<file path="config.mk">
export PLATFORM = asap7
export DESIGN_NAME = rggen_axi4lite_initiator_flat
export DESIGN_NICKNAME = d
export VERILOG_FILES = /design/src/rtl/rggen_axi4lite_initiator_if.sv /design/src/rtl/rggen_axi4lite_initiator.sv /design/src/flat_wrapper.sv
export SDC_FILE = /design/constraint.sdc
export NUM_CORES = 1
export LEC_CHECK = 0
export BUFFER_PORTS_ARGS = -buffer_cell BUFx2_ASAP7_75t_R
export CAP_MARGIN = 25
export CORE_UTILIZATION = 49
export CORNER = BC
export DETAILED_ROUTE_END_ITERATION = 12
export PLACE_DENSITY = 0.86
export SYNTH_ARGS = -nofsm -noshare
export SYNTH_HDL_FRONTEND = slang
export SYNTH_SLANG_ARGS = --single-unit
</file>
<file path="constraint.sdc">
# times in ps, capacitances in fF
create_clock -name i_clk -period 214 [get_ports i_clk]
set_input_delay 32.1 -clock i_clk [delete_from_list [all_inputs] [get_ports i_clk]]
set_output_delay 32.1 -clock i_clk [all_outputs]
set_load 5 [all_outputs]
</file>
<file path="src/rtl/rggen_axi4lite_initiator_if.sv">
// AXI4-Lite bus bundle shared by the initiator (master) and rggen register blocks (slave).
interface rggen_axi4lite_if #(
    parameter int ADDRESS_WIDTH = 16,
    parameter int BUS_WIDTH     = 32
);
    logic                       awvalid;
    logic                       awready;
    logic [ADDRESS_WIDTH-1:0]   awaddr;
    logic [2:0]                 awprot;
    logic                       wvalid;
    logic                       wready;
    logic [BUS_WIDTH-1:0]       wdata;
    logic [BUS_WIDTH/8-1:0]     wstrb;
    logic                       bvalid;
    logic                       bready;
    logic [1:0]                 bresp;
    logic                       arvalid;
    logic                       arready;
    logic [ADDRESS_WIDTH-1:0]   araddr;
    logic [2:0]                 arprot;
    logic                       rvalid;
    logic                       rready;
    logic [BUS_WIDTH-1:0]       rdata;
    logic [1:0]                 rresp;

    modport master (
        output awvalid, awaddr, awprot, wvalid, wdata, wstrb, bready,
               arvalid, araddr, arprot, rready,
        input  awready, wready, bvalid, bresp, arready, rvalid, rdata, rresp
    );

    modport slave (
        input  awvalid, awaddr, awprot, wvalid, wdata, wstrb, bready,
               arvalid, araddr, arprot, rready,
        output awready, wready, bvalid, bresp, arready, rvalid, rdata, rresp
    );
endinterface

</file>
<file path="src/rtl/rggen_axi4lite_initiator.sv">
// Single-outstanding AXI4-Lite master: command stream in, AXI read/write out, response stream back.
// Handshakes: a transfer happens on a rising clk edge where valid && ready; valid and payload
// stay stable until then, and every valid/ready this block drives is decoded from registers only.
module rggen_axi4lite_initiator #(
    parameter int ADDRESS_WIDTH = 16,
    parameter int BUS_WIDTH     = 32
) (
    input  logic                     i_clk,
    input  logic                     i_rst_n,
    input  logic                     i_cmd_valid,
    output logic                     o_cmd_ready,
    input  logic                     i_cmd_write,
    input  logic [ADDRESS_WIDTH-1:0] i_cmd_address,
    input  logic [BUS_WIDTH-1:0]     i_cmd_data,
    input  logic [BUS_WIDTH/8-1:0]   i_cmd_strobe,
    output logic                     o_rsp_valid,
    input  logic                     i_rsp_ready,
    output logic                     o_rsp_write,
    output logic [BUS_WIDTH-1:0]     o_rsp_data,
    output logic [1:0]               o_rsp_status,
    output logic [2:0]               o_state,
    rggen_axi4lite_if.master         axi4lite_if
);
    typedef enum logic [2:0] {
        IDLE     = 3'd0,
        WRITE    = 3'd1,
        WAIT_B   = 3'd2,
        READ     = 3'd3,
        WAIT_R   = 3'd4,
        RESPONSE = 3'd5
    } state_e;

    state_e                     state;
    state_e                     state_next;
    logic                       aw_done;
    logic                       w_done;
    logic                       write_q;
    logic [ADDRESS_WIDTH-1:0]   address_q;
    logic [BUS_WIDTH-1:0]       data_q;
    logic [BUS_WIDTH/8-1:0]     strobe_q;
    logic [BUS_WIDTH-1:0]       rsp_data_q;
    logic [1:0]                 rsp_status_q;

    always_ff @(posedge i_clk or negedge i_rst_n) begin
        if (!i_rst_n) begin
            state <= IDLE;
        end else begin
            state <= state_next;
        end
    end

    // AW and W complete independently; a channel counts as done if it finished earlier or now.
    always_comb begin
        state_next = state;
        case (state)
            IDLE:     if (i_cmd_valid) state_next = i_cmd_write ? WRITE : READ;
            WRITE:    if ((aw_done || axi4lite_if.awready) && (w_done || axi4lite_if.wready))
                          state_next = WAIT_B;
            WAIT_B:   if (axi4lite_if.bvalid) state_next = RESPONSE;
            READ:     if (axi4lite_if.arready) state_next = WAIT_R;
            WAIT_R:   if (axi4lite_if.rvalid) state_next = RESPONSE;
            RESPONSE: if (i_rsp_ready) state_next = IDLE;
            default:  state_next = IDLE;
        endcase
    end

    always_ff @(posedge i_clk or negedge i_rst_n) begin
        if (!i_rst_n) begin
            aw_done      <= 1'b0;
            w_done       <= 1'b0;
            write_q      <= 1'b0;
            address_q    <= '0;
            data_q       <= '0;
            strobe_q     <= '0;
            rsp_data_q   <= '0;
            rsp_status_q <= 2'b00;
        end else begin
            case (state)
                IDLE: begin
                    if (i_cmd_valid) begin
                        write_q   <= i_cmd_write;
                        address_q <= i_cmd_address;
                        data_q    <= i_cmd_data;
                        strobe_q  <= i_cmd_strobe;
                        aw_done   <= 1'b0;
                        w_done    <= 1'b0;
                    end
                end
                WRITE: begin
                    if (axi4lite_if.awready) aw_done <= 1'b1;
                    if (axi4lite_if.wready)  w_done  <= 1'b1;
                end
                WAIT_B: begin
                    if (axi4lite_if.bvalid) begin
                        rsp_data_q   <= '0;
                        rsp_status_q <= axi4lite_if.bresp;
                    end
                end
                WAIT_R: begin
                    if (axi4lite_if.rvalid) begin
                        rsp_data_q   <= axi4lite_if.rdata;
                        rsp_status_q <= axi4lite_if.rresp;
                    end
                end
                default: ;
            endcase
        end
    end

    assign o_cmd_ready         = (state == IDLE);
    assign o_rsp_valid         = (state == RESPONSE);
    assign o_rsp_write         = write_q;
    assign o_rsp_data          = rsp_data_q;
    assign o_rsp_status        = rsp_status_q;
    assign o_state             = state;

    assign axi4lite_if.awvalid = (state == WRITE) && !aw_done;
    assign axi4lite_if.wvalid  = (state == WRITE) && !w_done;
    assign axi4lite_if.bready  = (state == WAIT_B);
    assign axi4lite_if.arvalid = (state == READ);
    assign axi4lite_if.rready  = (state == WAIT_R);
    assign axi4lite_if.awaddr  = address_q;
    assign axi4lite_if.araddr  = address_q;
    assign axi4lite_if.wdata   = data_q;
    assign axi4lite_if.wstrb   = strobe_q;
    assign axi4lite_if.awprot  = 3'b000;
    assign axi4lite_if.arprot  = 3'b000;
endmodule

</file>
<file path="src/flat_wrapper.sv">
// flat-port wrapper written by rule: the top's interface ports become plain ports
module rggen_axi4lite_initiator_flat 
#(
    parameter int ADDRESS_WIDTH = 16,
    parameter int BUS_WIDTH     = 32
)
  (i_clk, i_rst_n, i_cmd_valid, o_cmd_ready, i_cmd_write, i_cmd_address, i_cmd_data, i_cmd_strobe, o_rsp_valid, i_rsp_ready, o_rsp_write, o_rsp_data, o_rsp_status, o_state, axi4lite_if_awvalid, axi4lite_if_awaddr, axi4lite_if_awprot, axi4lite_if_wvalid, axi4lite_if_wdata, axi4lite_if_wstrb, axi4lite_if_bready, axi4lite_if_arvalid, axi4lite_if_araddr, axi4lite_if_arprot, axi4lite_if_rready, axi4lite_if_awready, axi4lite_if_wready, axi4lite_if_bvalid, axi4lite_if_bresp, axi4lite_if_arready, axi4lite_if_rvalid, axi4lite_if_rdata, axi4lite_if_rresp);
  rggen_axi4lite_if #(.ADDRESS_WIDTH(ADDRESS_WIDTH), .BUS_WIDTH(BUS_WIDTH)) axi4lite_if_i ();
  input  logic i_clk;
  input  logic i_rst_n;
  input  logic i_cmd_valid;
  output logic o_cmd_ready;
  input  logic i_cmd_write;
  input  logic [ADDRESS_WIDTH-1:0] i_cmd_address;
  input  logic [BUS_WIDTH-1:0] i_cmd_data;
  input  logic [BUS_WIDTH/8-1:0] i_cmd_strobe;
  output logic o_rsp_valid;
  input  logic i_rsp_ready;
  output logic o_rsp_write;
  output logic [BUS_WIDTH-1:0] o_rsp_data;
  output logic [1:0] o_rsp_status;
  output logic [2:0] o_state;
  output wire logic [$bits(axi4lite_if_i.awvalid)-1:0] axi4lite_if_awvalid;
  output wire logic [$bits(axi4lite_if_i.awaddr)-1:0] axi4lite_if_awaddr;
  output wire logic [$bits(axi4lite_if_i.awprot)-1:0] axi4lite_if_awprot;
  output wire logic [$bits(axi4lite_if_i.wvalid)-1:0] axi4lite_if_wvalid;
  output wire logic [$bits(axi4lite_if_i.wdata)-1:0] axi4lite_if_wdata;
  output wire logic [$bits(axi4lite_if_i.wstrb)-1:0] axi4lite_if_wstrb;
  output wire logic [$bits(axi4lite_if_i.bready)-1:0] axi4lite_if_bready;
  output wire logic [$bits(axi4lite_if_i.arvalid)-1:0] axi4lite_if_arvalid;
  output wire logic [$bits(axi4lite_if_i.araddr)-1:0] axi4lite_if_araddr;
  output wire logic [$bits(axi4lite_if_i.arprot)-1:0] axi4lite_if_arprot;
  output wire logic [$bits(axi4lite_if_i.rready)-1:0] axi4lite_if_rready;
  input wire logic [$bits(axi4lite_if_i.awready)-1:0] axi4lite_if_awready;
  input wire logic [$bits(axi4lite_if_i.wready)-1:0] axi4lite_if_wready;
  input wire logic [$bits(axi4lite_if_i.bvalid)-1:0] axi4lite_if_bvalid;
  input wire logic [$bits(axi4lite_if_i.bresp)-1:0] axi4lite_if_bresp;
  input wire logic [$bits(axi4lite_if_i.arready)-1:0] axi4lite_if_arready;
  input wire logic [$bits(axi4lite_if_i.rvalid)-1:0] axi4lite_if_rvalid;
  input wire logic [$bits(axi4lite_if_i.rdata)-1:0] axi4lite_if_rdata;
  input wire logic [$bits(axi4lite_if_i.rresp)-1:0] axi4lite_if_rresp;
  assign axi4lite_if_awvalid = axi4lite_if_i.awvalid;
  assign axi4lite_if_awaddr = axi4lite_if_i.awaddr;
  assign axi4lite_if_awprot = axi4lite_if_i.awprot;
  assign axi4lite_if_wvalid = axi4lite_if_i.wvalid;
  assign axi4lite_if_wdata = axi4lite_if_i.wdata;
  assign axi4lite_if_wstrb = axi4lite_if_i.wstrb;
  assign axi4lite_if_bready = axi4lite_if_i.bready;
  assign axi4lite_if_arvalid = axi4lite_if_i.arvalid;
  assign axi4lite_if_araddr = axi4lite_if_i.araddr;
  assign axi4lite_if_arprot = axi4lite_if_i.arprot;
  assign axi4lite_if_rready = axi4lite_if_i.rready;
  assign axi4lite_if_i.awready = axi4lite_if_awready;
  assign axi4lite_if_i.wready = axi4lite_if_wready;
  assign axi4lite_if_i.bvalid = axi4lite_if_bvalid;
  assign axi4lite_if_i.bresp = axi4lite_if_bresp;
  assign axi4lite_if_i.arready = axi4lite_if_arready;
  assign axi4lite_if_i.rvalid = axi4lite_if_rvalid;
  assign axi4lite_if_i.rdata = axi4lite_if_rdata;
  assign axi4lite_if_i.rresp = axi4lite_if_rresp;
  rggen_axi4lite_initiator #(.ADDRESS_WIDTH(ADDRESS_WIDTH), .BUS_WIDTH(BUS_WIDTH)) u_core (.i_clk(i_clk), .i_rst_n(i_rst_n), .i_cmd_valid(i_cmd_valid), .o_cmd_ready(o_cmd_ready), .i_cmd_write(i_cmd_write), .i_cmd_address(i_cmd_address), .i_cmd_data(i_cmd_data), .i_cmd_strobe(i_cmd_strobe), .o_rsp_valid(o_rsp_valid), .i_rsp_ready(i_rsp_ready), .o_rsp_write(o_rsp_write), .o_rsp_data(o_rsp_data), .o_rsp_status(o_rsp_status), .o_state(o_state), .axi4lite_if(axi4lite_if_i));
endmodule
</file>
==> results of run 1 <==
per-layer routing:
| metal | up-vias | track usage, % | share of wire, % |
|---|---|---|---|
| M3 | 469 | 23.1 | 51 |
| M2 | 2679 | 21.3 | 29 |
| M4 | 164 | 2.85 | 10 |
| M6 | 0 | 0 | 0 |
| M5 | 0 | 7.29 | 9.5 |
| M7 | - | 0 | 0 |
| M1 | 1925 | - | - |
power by group:
part / internal (mW) / leakage (nW) / total (mW) / switching [mW]
sequential: 1.08 / 10.5 / 1.28 / 0.201
clock: 0.246 / 1.80 / 0.458 / 0.212
combinational: 1.03 / 27.6 / 2.44 / 1.41
total: 2.35 / 39.9 / 4.18 / 1.82
layout by cell type (no fill, tap or decap), types with 6 or more instances in the layout:
master and n:
TIEHIx1 92, BUFx2 293, AND2x2 7, DFFASRHQNx1 92
AO22x2 28, BUFx4 9, INVx1 94, NOR2x1 57
AO22x1 6, TIELOx1 6, AO21x1 58, BUFx3 20
flip-flops by register name (all words and copies together), names as in the netlist:
register / count
u_core.aw_done: 1
u_core.axi4lite_if.araddr: 16
u_core.axi4lite_if.wdata: 32
u_core.axi4lite_if.wstrb: 4
u_core.o_rsp_data: 32
u_core.o_rsp_status: 2
u_core.o_rsp_write: 1
u_core.o_state: 3
u_core.w_done: 1
layout make-up:
| cell class | count | area share [%] |
|---|---|---|
| sequential | 92 | 38.7 |
| clock buffer | 15 | 2.26 |
| timing repair buffer | 319 | 26.6 |
| clock inverter | 1 | 0.113 |
| tap | 82 | 2.65 |
| inverter | 98 | 4.93 |
| tie | 98 | 4.75 |
| multi-input combinational | 179 | 20.0 |
worst min-delay path: stages:
cell and delay (ps):
BUFx2 10, BUFx2 12, AO22x2 13
cell families after synthesis:
| family | share of synthesized area [%] |
|---|---|
| flops | 56.8 |
| other cells | 0.142 |
| compound gates | 18.1 |
| buf+inv | 13.7 |
| simple gates | 11.3 |
timing repair:
| item | in CTS | in global routing |
|---|---|---|
| endpoints found under the setup margin | 3 | 11 |
| resized for setup | 6 | 4 |
| hold endpoints to repair | 92 | 0 |
| hold buffers | 86 | 0 |
| setup buffers | 4 | 7 |
| pin swaps | 0 | 2 |
worst min path at each step:
stage | cells past startpoint | from | slack (ps) | to
after floorplan | 0 | i_rst_n | 15 | u_core.aw_done$_DFFE_PN0P_
after global placement | 1 | u_core.aw_done$_DFFE_PN0P_ | 40 | u_core.aw_done$_DFFE_PN0P_
after detailed placement | 1 | u_core.aw_done$_DFFE_PN0P_ | 40 | u_core.aw_done$_DFFE_PN0P_
after CTS | 3 | axi4lite_if_rdata[16] | 4 | u_core.o_rsp_data[16]$_DFFE_PN0P_
after global routing | 3 | axi4lite_if_rdata[14] | 2 | u_core.o_rsp_data[14]$_DFFE_PN0P_
final | 3 | axi4lite_if_rdata[21] | 6 | u_core.o_rsp_data[21]$_DFFE_PN0P_
==> results.ini, run 1 <==
[finish]
area_growth_pct=46.9
nets=895
final_util_pct=73.2
regArea_um2=34.9
instances_no_fill=884
multi_input_comb_area_um2=18.0
drive_gt1_share_pct=47.9
antenna_cells=0
n_fill_cell=550
stdcell_area_um2=90.2

[synth]
yosysTopAreaCell=DFFASRHQNx1
ys_types=26
yosys_register_bits=92
synthTopCellsByArea=DFFASRHQNx1 57%, AO21x1 8.3%, NOR2x1 8.1%
ys.flop_type=DFFASRHQNx1
synth_cells=415
synth_common_cells=95 x INVx1, 92 x DFFASRHQNx1, 58 x AO21x1
ys_warn_count=1
synth.top_cell.area_share_pct=56.8
yosysSeqAreaShare_pct=56.8
syn-cell-area_um2=61.4
async_flop_share_pct=100
synth.most_common_cell=INVx1
avgSynthCellArea_um2=0.148

[placement]
dpl.hpwl_um=1140
io_buffers=210
dp.cells=772
pre_cts_ws_ps=17.3
place_area_um2=80.6
gp_congestion=0.550

[routing]
antenna_left=0
via_per_inst=5.92
wl_m2_um=462
m3_length_um=797
route.m4.wl_um=158
drc=0
routed_wl_um=1570
drtIter0Drc=154
vias=5237
wl_per_cell_um=1.77
firstDrtPassIters=3

[cts]
clock-sinks=92
clockBufferDepth=2
cts_buffers=9
cts_tree=built
cts_root_buf=BUFx4
cts_max_level=3
clkSlewWorstSetupHoldPaths_ps=20
clk_latency_ps=47

[timing]
fmax_mhz=4750
timing_hold_violations_final=0
worstMarginPinSlew_ps=78.8
final-setup-viol-count=0
drv_slew=0
period_share_pct=98.3
rsz0062_at_grt=yes
relSlewSlack_pct=75.4
fin_ws_ps=3.59
finalClockSkew_ps=2.84
tns_ps=0
period_needed_ps=210
whs_ps=5.55

[setup_path]
crit_path_start=u_core.o_state[1]$_DFFE_PN0P_
required_ps=258
path_buf_inv=4
critPathLaunchType=register
path_cells=BUFx6f > INVx5 > OR3x2 > BUFx3 > AO221x1 > BUFx6f > AO22x2
criticalPathCategory=register to register
endpoint=u_core.o_rsp_data[11]$_DFFE_PN0P_
r2r_cells=7
max_stage_delay_ps=45
reg2reg_to=u_core.o_rsp_data[11]$_DFFE_PN0P_
cp_data_arrival_time_ps=254
reg2reg_slack_ps=4
critical-path-top-delay-family=buffers and inverters
crit_path_frequent_cell=BUFx6f
critPathSlowestCell=DFFASRHQNx1
r2r-start=u_core.o_state[1]$_DFFE_PN0P_
path_max_fanout=26
cp.depth=7
end_kind=register

[global_route]
grt_pass1_vias=5220
grt_overflow_total=0
gr-usage-all-layers_pct=11.0
grt_max_degree=51
grt_pass1_wl_um=2470

[die]
die-area_um2=174
coreArea_um2=123
pin_count=217
start_util_pct=49.9
rows=41
die_y_um=13.2
die_x_um=13.2

[power_and_ir_drop]
vdd_drop_max_uv=25800
p_leak_nw=39.9
p_total_mw=4.18
power.density_mw_per_mm2=46300

[status]
status=finished, final reports clean

[flow_run]
cap_viol_max_count=0

[worst_hold_path]
holdCritPathClass=primary input to register

Note: power is estimated with default switching activity, not from simulation.
==> run 2, diff against run 1 <==
- CELL_PAD_IN_SITES_DETAIL_PLACEMENT: default -> 0
- CELL_PAD_IN_SITES_GLOBAL_PLACEMENT: default -> 1
- CORE_UTILIZATION: 49 -> 37
- PLACE_DENSITY: 0.86 -> 0.85
==> run 2 against run 1 <==
Utilization decreased by 18 points. Non-clock buffer count decreased by 2. Combinational power about the same. Critical path depth decreased by 3. Largest cell class unchanged. Critical path type is now register to output pin. Highest routed layer unchanged. Hold slack got worse by 0.91 ps.
==> results.ini, run 2 (synthesized netlist as in run 1, its figures left out) <==
[status]
status=finished, final reports clean

[routing]
drtIter0Drc=103  ; -33%
drc=0  ; unchanged
vias=5075  ; -3.1%
via_per_inst=5.68  ; -4.1%
routed_wl_um=1540  ; -1.7%
wl_per_cell_um=1.73  ; -2.7%
antenna_left=0  ; unchanged
firstDrtPassIters=4  ; +1

[placement]
dpl.hpwl_um=1170  ; +3.2%
place_area_um2=81.3  ; +0.80%
io_buffers=210  ; unchanged
gp_congestion=0.572  ; +3.9%

[global_route]
grt_max_degree=37  ; -27%
m4_usage_pct=2.52  ; -0.33 points
gr-usage-all-layers_pct=8.62  ; -2.4 points
top_usage_layer=M3
grt_pass1_vias=5181  ; -0.75%
grt_pass1_wl_um=2460  ; -0.73%
m2_usage_pct=16.2  ; -5.1 points
grt_overflow_total=0  ; unchanged
use_m3_pct=17.7  ; -5.3 points

[timing]
worstMarginPinSlew_ps=115  ; +36.1 ps
fmax_mhz=4810  ; +1.2%
finalClockSkew_ps=2.53  ; -0.307 ps
final-setup-viol-count=0  ; unchanged
period_needed_ps=208  ; -2.45 ps
timing_hold_violations_final=0  ; unchanged
period_share_pct=97.2  ; -1.1 points
drv_slew=0  ; unchanged
relSlewSlack_pct=64.1  ; -11 points

[power_and_ir_drop]
p_leak_nw=39.8  ; -0.20%
power.density_mw_per_mm2=45100  ; -2.6%
vdd_drop_max_uv=11100  ; -57%
p_total_mw=4.07  ; -2.5%

[die]
start_util_pct=37.6  ; -12 points
die-area_um2=221  ; +27%
die_x_um=14.9  ; +13%
pin_count=217  ; unchanged
coreArea_um2=163  ; +32%
rows=47  ; +15%
die_y_um=14.9  ; +13%

[finish]
multi_input_comb_area_um2=18.3  ; +1.2%
area_growth_pct=47.0
layout_commonest_cell=BUFx2
nets=893  ; -0.22%
stdcell_area_um2=90.3  ; +0.11%
n_fill_cell=835  ; +52%
antenna_cells=0  ; unchanged
drive_gt1_share_pct=47.7  ; -0.20 points
mostFrequentLayoutCells=293 x BUFx2, 94 x INVx1, 92 x DFFASRHQNx1, 92 x TIEHIx1, 58 x AO21x1
regArea_um2=34.9  ; unchanged

[cts]
cts_max_level=3  ; unchanged
clock-sinks=92  ; unchanged
cts_root_buf=BUFx4
clk_latency_ps=47  ; about the same
cts_buffers=9  ; unchanged
cts_tree=built
clkSlewWorstSetupHoldPaths_ps=19  ; about the same
clockBufferDepth=2  ; unchanged

[setup_path]
path_max_fanout=5  ; -81%
critPathLaunchType=register
endpoint=o_cmd_ready
criticalPathCategory=register to output pin
crit_path_start=u_core.o_state[0]$_DFFE_PN0P_
end_kind=output pin
reg2reg_to=u_core.axi4lite_if.araddr[5]$_DFFE_PN0P_
r2r-start=u_core.o_state[0]$_DFFE_PN0P_
reg2reg_slack_ps=7  ; +3 ps
cp_data_arrival_time_ps=176  ; -79 ps
r2r_cells=7  ; unchanged
required_ps=182  ; -76 ps

[flow_run]
cap_viol_max_count=0  ; unchanged

[worst_hold_path]
holdCritPathClass=primary input to asynchronous set/reset pin

-- run 2: cell types whose count changed in the layout (fill, tap and decap cells not counted), sizes merged --
cell	change
BUF	-3
-- run 2: area by class of cell --
class	count	share of cell area (%)
tie	98	4.75
multi-input combinational	179	20.2
clock inverter	1	0.0807
tap	94	3.04
sequential	92	38.6
inverter	98	4.93
timing repair buffer	317	26.6
clock buffer	14	1.76
-- run 2: how the worst min path moves through the flow --
stage / slack [ps] / from / endpoint
floorplan: 15 / i_rst_n / u_core.aw_done$_DFFE_PN0P_
global placement: 40 / u_core.aw_done$_DFFE_PN0P_ / u_core.aw_done$_DFFE_PN0P_
detailed placement: 40 / u_core.aw_done$_DFFE_PN0P_ / u_core.aw_done$_DFFE_PN0P_
CTS: 2 / axi4lite_if_wready / u_core.w_done$_DFFE_PN0P_
global route: 1 / axi4lite_if_rdata[24] / u_core.o_rsp_data[24]$_DFFE_PN0P_
finish: 5 / i_rst_n / u_core.o_rsp_data[13]$_DFFE_PN0P_
-- run 2: critical path: stages, from the launching register on --
cell and delay (ps):
DFFASRHQNx1 53, BUFx3 21, BUFx3 16, AND3x4 20
BUFx3 17
-- run 2: power by group --
part           switching [mW]  internal (mW)  total [mW]
logic                    1.39           1.02        2.42
registers               0.194           1.08        1.27
clock network           0.206          0.178       0.384
total                    1.79           2.28        4.07
-- run 2: stage by stage --
stage,setup slack [ps],util [%],hold slack (ps),setup TNS (ps),std cells
after floorplan,32.8,-,15.2,0,511
after global placement,15.8,49.8,39.8,0,786
after detailed placement,12.6,49.8,40.1,0,786
after CTS,1.51,55.1,2.46,0,892
after global routing,-0.664,55.4,1.03,-0.773,893
final,6.04,55.4,4.64,0,893
-- run 2: timing repair --
| action | 4_1_cts | 5_1_grt |
|---|---|---|
| setup buffers | 5 | 1 |
| setup endpoints to repair | 4 | 5 |
| pin swaps | 0 | 1 |
| hold endpoints to repair | 90 | 0 |
| hold buffers | 86 | 0 |
| resized for setup | 7 | 9 |
-- run 2: per-layer routing --
| metal | wire [um] | up-vias |
|---|---|---|
| M1 | - | 1920 |
| M2 | 493 | 2625 |
| M3 | 762 | 366 |
| M4 | 128 | 164 |
| M5 | 158 | 0 |
| M6 | 0 | 0 |
| M7 | 0 | - |
==> run 3, diff against run 2 <==
- ABC_AREA: default -> 1
- CORE_UTILIZATION: 37 -> 38
- PLACE_DENSITY: 0.85 -> 0.87
==> run 3 against run 2 <==
The flow now finishes with violations (setup timing). Setup slack lost 7.2 ps. Combinational power grew 4%. Global-route usage is essentially flat. Power is essentially flat. Register-to-register slack is essentially flat. First-iteration DRC count grew 17%.
==> results.ini, run 3 <==
[timing]
whs_ps=1.15  ; -3.49 ps
drv_slew=0  ; unchanged
period_needed_ps=215  ; +7.20 ps
timing_hold_violations_final=0  ; unchanged
fin_ws_ps=-1.16  ; -7.20 ps
rsz0062_at_grt=yes
final-setup-viol-count=1  ; +1
fmax_mhz=4650  ; -3.3%
relSlewSlack_pct=67.0  ; +3.0 points
period_share_pct=101  ; +3.4 points
finalClockSkew_ps=3.36  ; +0.828 ps
worstMarginPinSlew_ps=105  ; -9.44 ps

[finish]
layout_commonest_cell=BUFx2
antenna_cells=0  ; unchanged
nets=876  ; -1.9%
mostFrequentLayoutCells=245 x BUFx2, 96 x INVx1, 92 x DFFASRHQNx1, 92 x TIEHIx1, 60 x AO21x1
final_util_pct=55.3  ; about the same
regArea_um2=34.9  ; unchanged
n_fill_cell=876  ; +4.9%
drive_gt1_share_pct=43.8  ; -3.9 points
area_growth_pct=41.9
multi_input_comb_area_um2=21.1  ; +15%

[synth]
async_flop_share_pct=100  ; unchanged
synth_cells=441  ; +6.3%
yosysTopAreaCell=DFFASRHQNx1
synth.top_cell.area_share_pct=54.6  ; -2.2 points
ys_types=24  ; -7.7%
synthTopCellsByArea=DFFASRHQNx1 55%, AO21x1 8.2%, AND3x1 7.3%
synth_simple_gate_area_share_pct=15.3  ; +4.1 points
ys.flop_type=DFFASRHQNx1
synthAdderAreaFrac_pct=0  ; unchanged
synth_common_cells=97 x INVx1, 92 x DFFASRHQNx1, 60 x AO21x1
syn-cell-area_um2=63.9  ; +4.1%
yosysSeqAreaShare_pct=54.6  ; -2.2 points
ys_warn_count=1  ; unchanged
avgSynthCellArea_um2=0.145  ; -2.1%
synth-compound-area-share_pct=16.8  ; -1.3 points
synth_comb_area_leader=compound AO/OA/AOI/OAI gates
yosys_register_bits=92  ; unchanged
synthXorXnorAreaFrac_pct=0  ; unchanged
synth.most_common_cell=INVx1

[routing]
firstDrtPassIters=4  ; unchanged
vias=5102  ; +0.53%
routed_wl_um=1600  ; +4.1%
wl_per_cell_um=1.83  ; +6.0%
via_per_inst=5.82  ; +2.4%
antenna_left=0  ; unchanged
drtIter0Drc=121  ; +17%
drc=0  ; unchanged

[status]
status=finished with violations
violations=setup timing

[cts]
clk_latency_ps=48  ; about the same
cts_max_level=3  ; unchanged
clkSlewWorstSetupHoldPaths_ps=21  ; +2 ps
cts_buffers=9  ; unchanged
cts_tree=built
cts_root_buf=BUFx4
clock-sinks=92  ; unchanged
clockBufferDepth=2  ; unchanged

[setup_path]
critical-path-top-delay-family=flip-flops
max_stage_delay_ps=51  ; -2 ps
crit_path_frequent_cell=BUFx3
path_buf_inv=3  ; unchanged
reg2reg_slack_ps=6  ; about the same
end_kind=output pin
path_cells=BUFx3 > INVx5 > NAND3x2 > NOR2x1 > BUFx3
cp_data_arrival_time_ps=183  ; +7 ps
criticalPathCategory=register to output pin
path_max_fanout=6  ; +1
critPathSlowestCell=DFFASRHQNx1
critPathLaunchType=register
required_ps=182  ; about the same

[die]
die_x_um=15.0  ; +0.57%
coreArea_um2=164  ; +0.42%
die-area_um2=224  ; +1.1%
start_util_pct=39.0  ; +1.4 points
pin_count=217  ; unchanged
die_y_um=15.0  ; +0.57%
rows=47  ; unchanged

[global_route]
grt_pass1_vias=4979  ; -3.9%
gr-usage-all-layers_pct=8.58  ; -0.033 points
grt_overflow_total=0  ; unchanged
grt_max_degree=53  ; +43%
grt_pass1_wl_um=2470  ; +0.45%

[worst_hold_path]
holdCritPathClass=primary input to asynchronous set/reset pin

[power_and_ir_drop]
p_total_mw=4.07  ; about the same
power.density_mw_per_mm2=45000  ; -0.38%
vdd_drop_max_uv=7540  ; -32%
p_leak_nw=41.6  ; +4.4%

[placement]
io_buffers=210  ; unchanged
gp_congestion=0.607  ; +6.1%
dpl.hpwl_um=1210  ; +3.7%

[flow_run]
cap_viol_max_count=0  ; unchanged

run 3: cells by family (layout without fill, tap and decap cells):
group           after synthesis  in the layout
compound gates               99             99
buf+inv                     148            392
flops                        92             92
other cells                   2             98
simple gates                100            102
run 3: metrics by stage:
step                cell area, um^2  cells  setup WS (ps)  setup TNS (ps)
global placement               83.4    806         -0.971           -10.7
CTS                            88.5    860          -5.08           -8.60
detailed placement             83.4    806          -6.20            -170
global route                   90.6    877          -9.42           -28.7
finish                         90.6    877          -1.16           -1.16
floorplan                      68.1    537           12.7               0
run 3: report_power, final:
group          switching, mW  internal [mW]  total (mW)
registers              0.107           1.08        1.19
clock network          0.214          0.163       0.377
logic                   1.54          0.976        2.51
run 3: per-layer routing:
metal	up-vias	wire (um)	GRT usage [%]
M7	-	0	0
M6	0	0	0
M5	0	99	3.93
M4	111	245	4.37
M3	441	693	15.0
M2	2604	566	19.4
M1	1946	-	-
run 3: layout make-up:
type | instances | area share (%)
clock buffers | 13 | 1.56
clock inverters | 3 | 0.273
inverters | 101 | 5.04
multi-input cells | 201 | 23.2
flip-flops and latches | 92 | 38.5
well taps | 94 | 3.02
tie cells | 98 | 4.73
repair buffers | 275 | 23.7
run 3: timing repair:
item | CTS | global route
resized for setup | 14 | 13
hold buffers | 33 | 6
cloned | 1 | 1
hold endpoints to repair | 56 | 6
pin swaps | 0 | 3
setup buffers | 4 | 10
setup endpoints to repair | 37 | 29
run 3: final timing paths:
kind / start / endpoint / cells past startpoint
hold / removal: i_rst_n / u_core.axi4lite_if.wstrb[3]$_DFFE_PN0P_ / 2
setup reg to reg: u_core.o_state[0]$_DFFE_PN0P_ / u_core.o_rsp_data[12]$_DFFE_PN0P_ / 8
min in group i_clk: i_cmd_address[14] / u_core.axi4lite_if.araddr[14]$_DFFE_PN0P_ / 3
setup / recovery: u_core.o_state[0]$_DFFE_PN0P_ / axi4lite_if_awvalid / 5
hold reg to reg: u_core.o_rsp_status[0]$_DFFE_PN0P_ / u_core.o_rsp_status[0]$_DFFE_PN0P_ / 1
max in group asynchronous: i_rst_n / u_core.aw_done$_DFFE_PN0P_ / 3
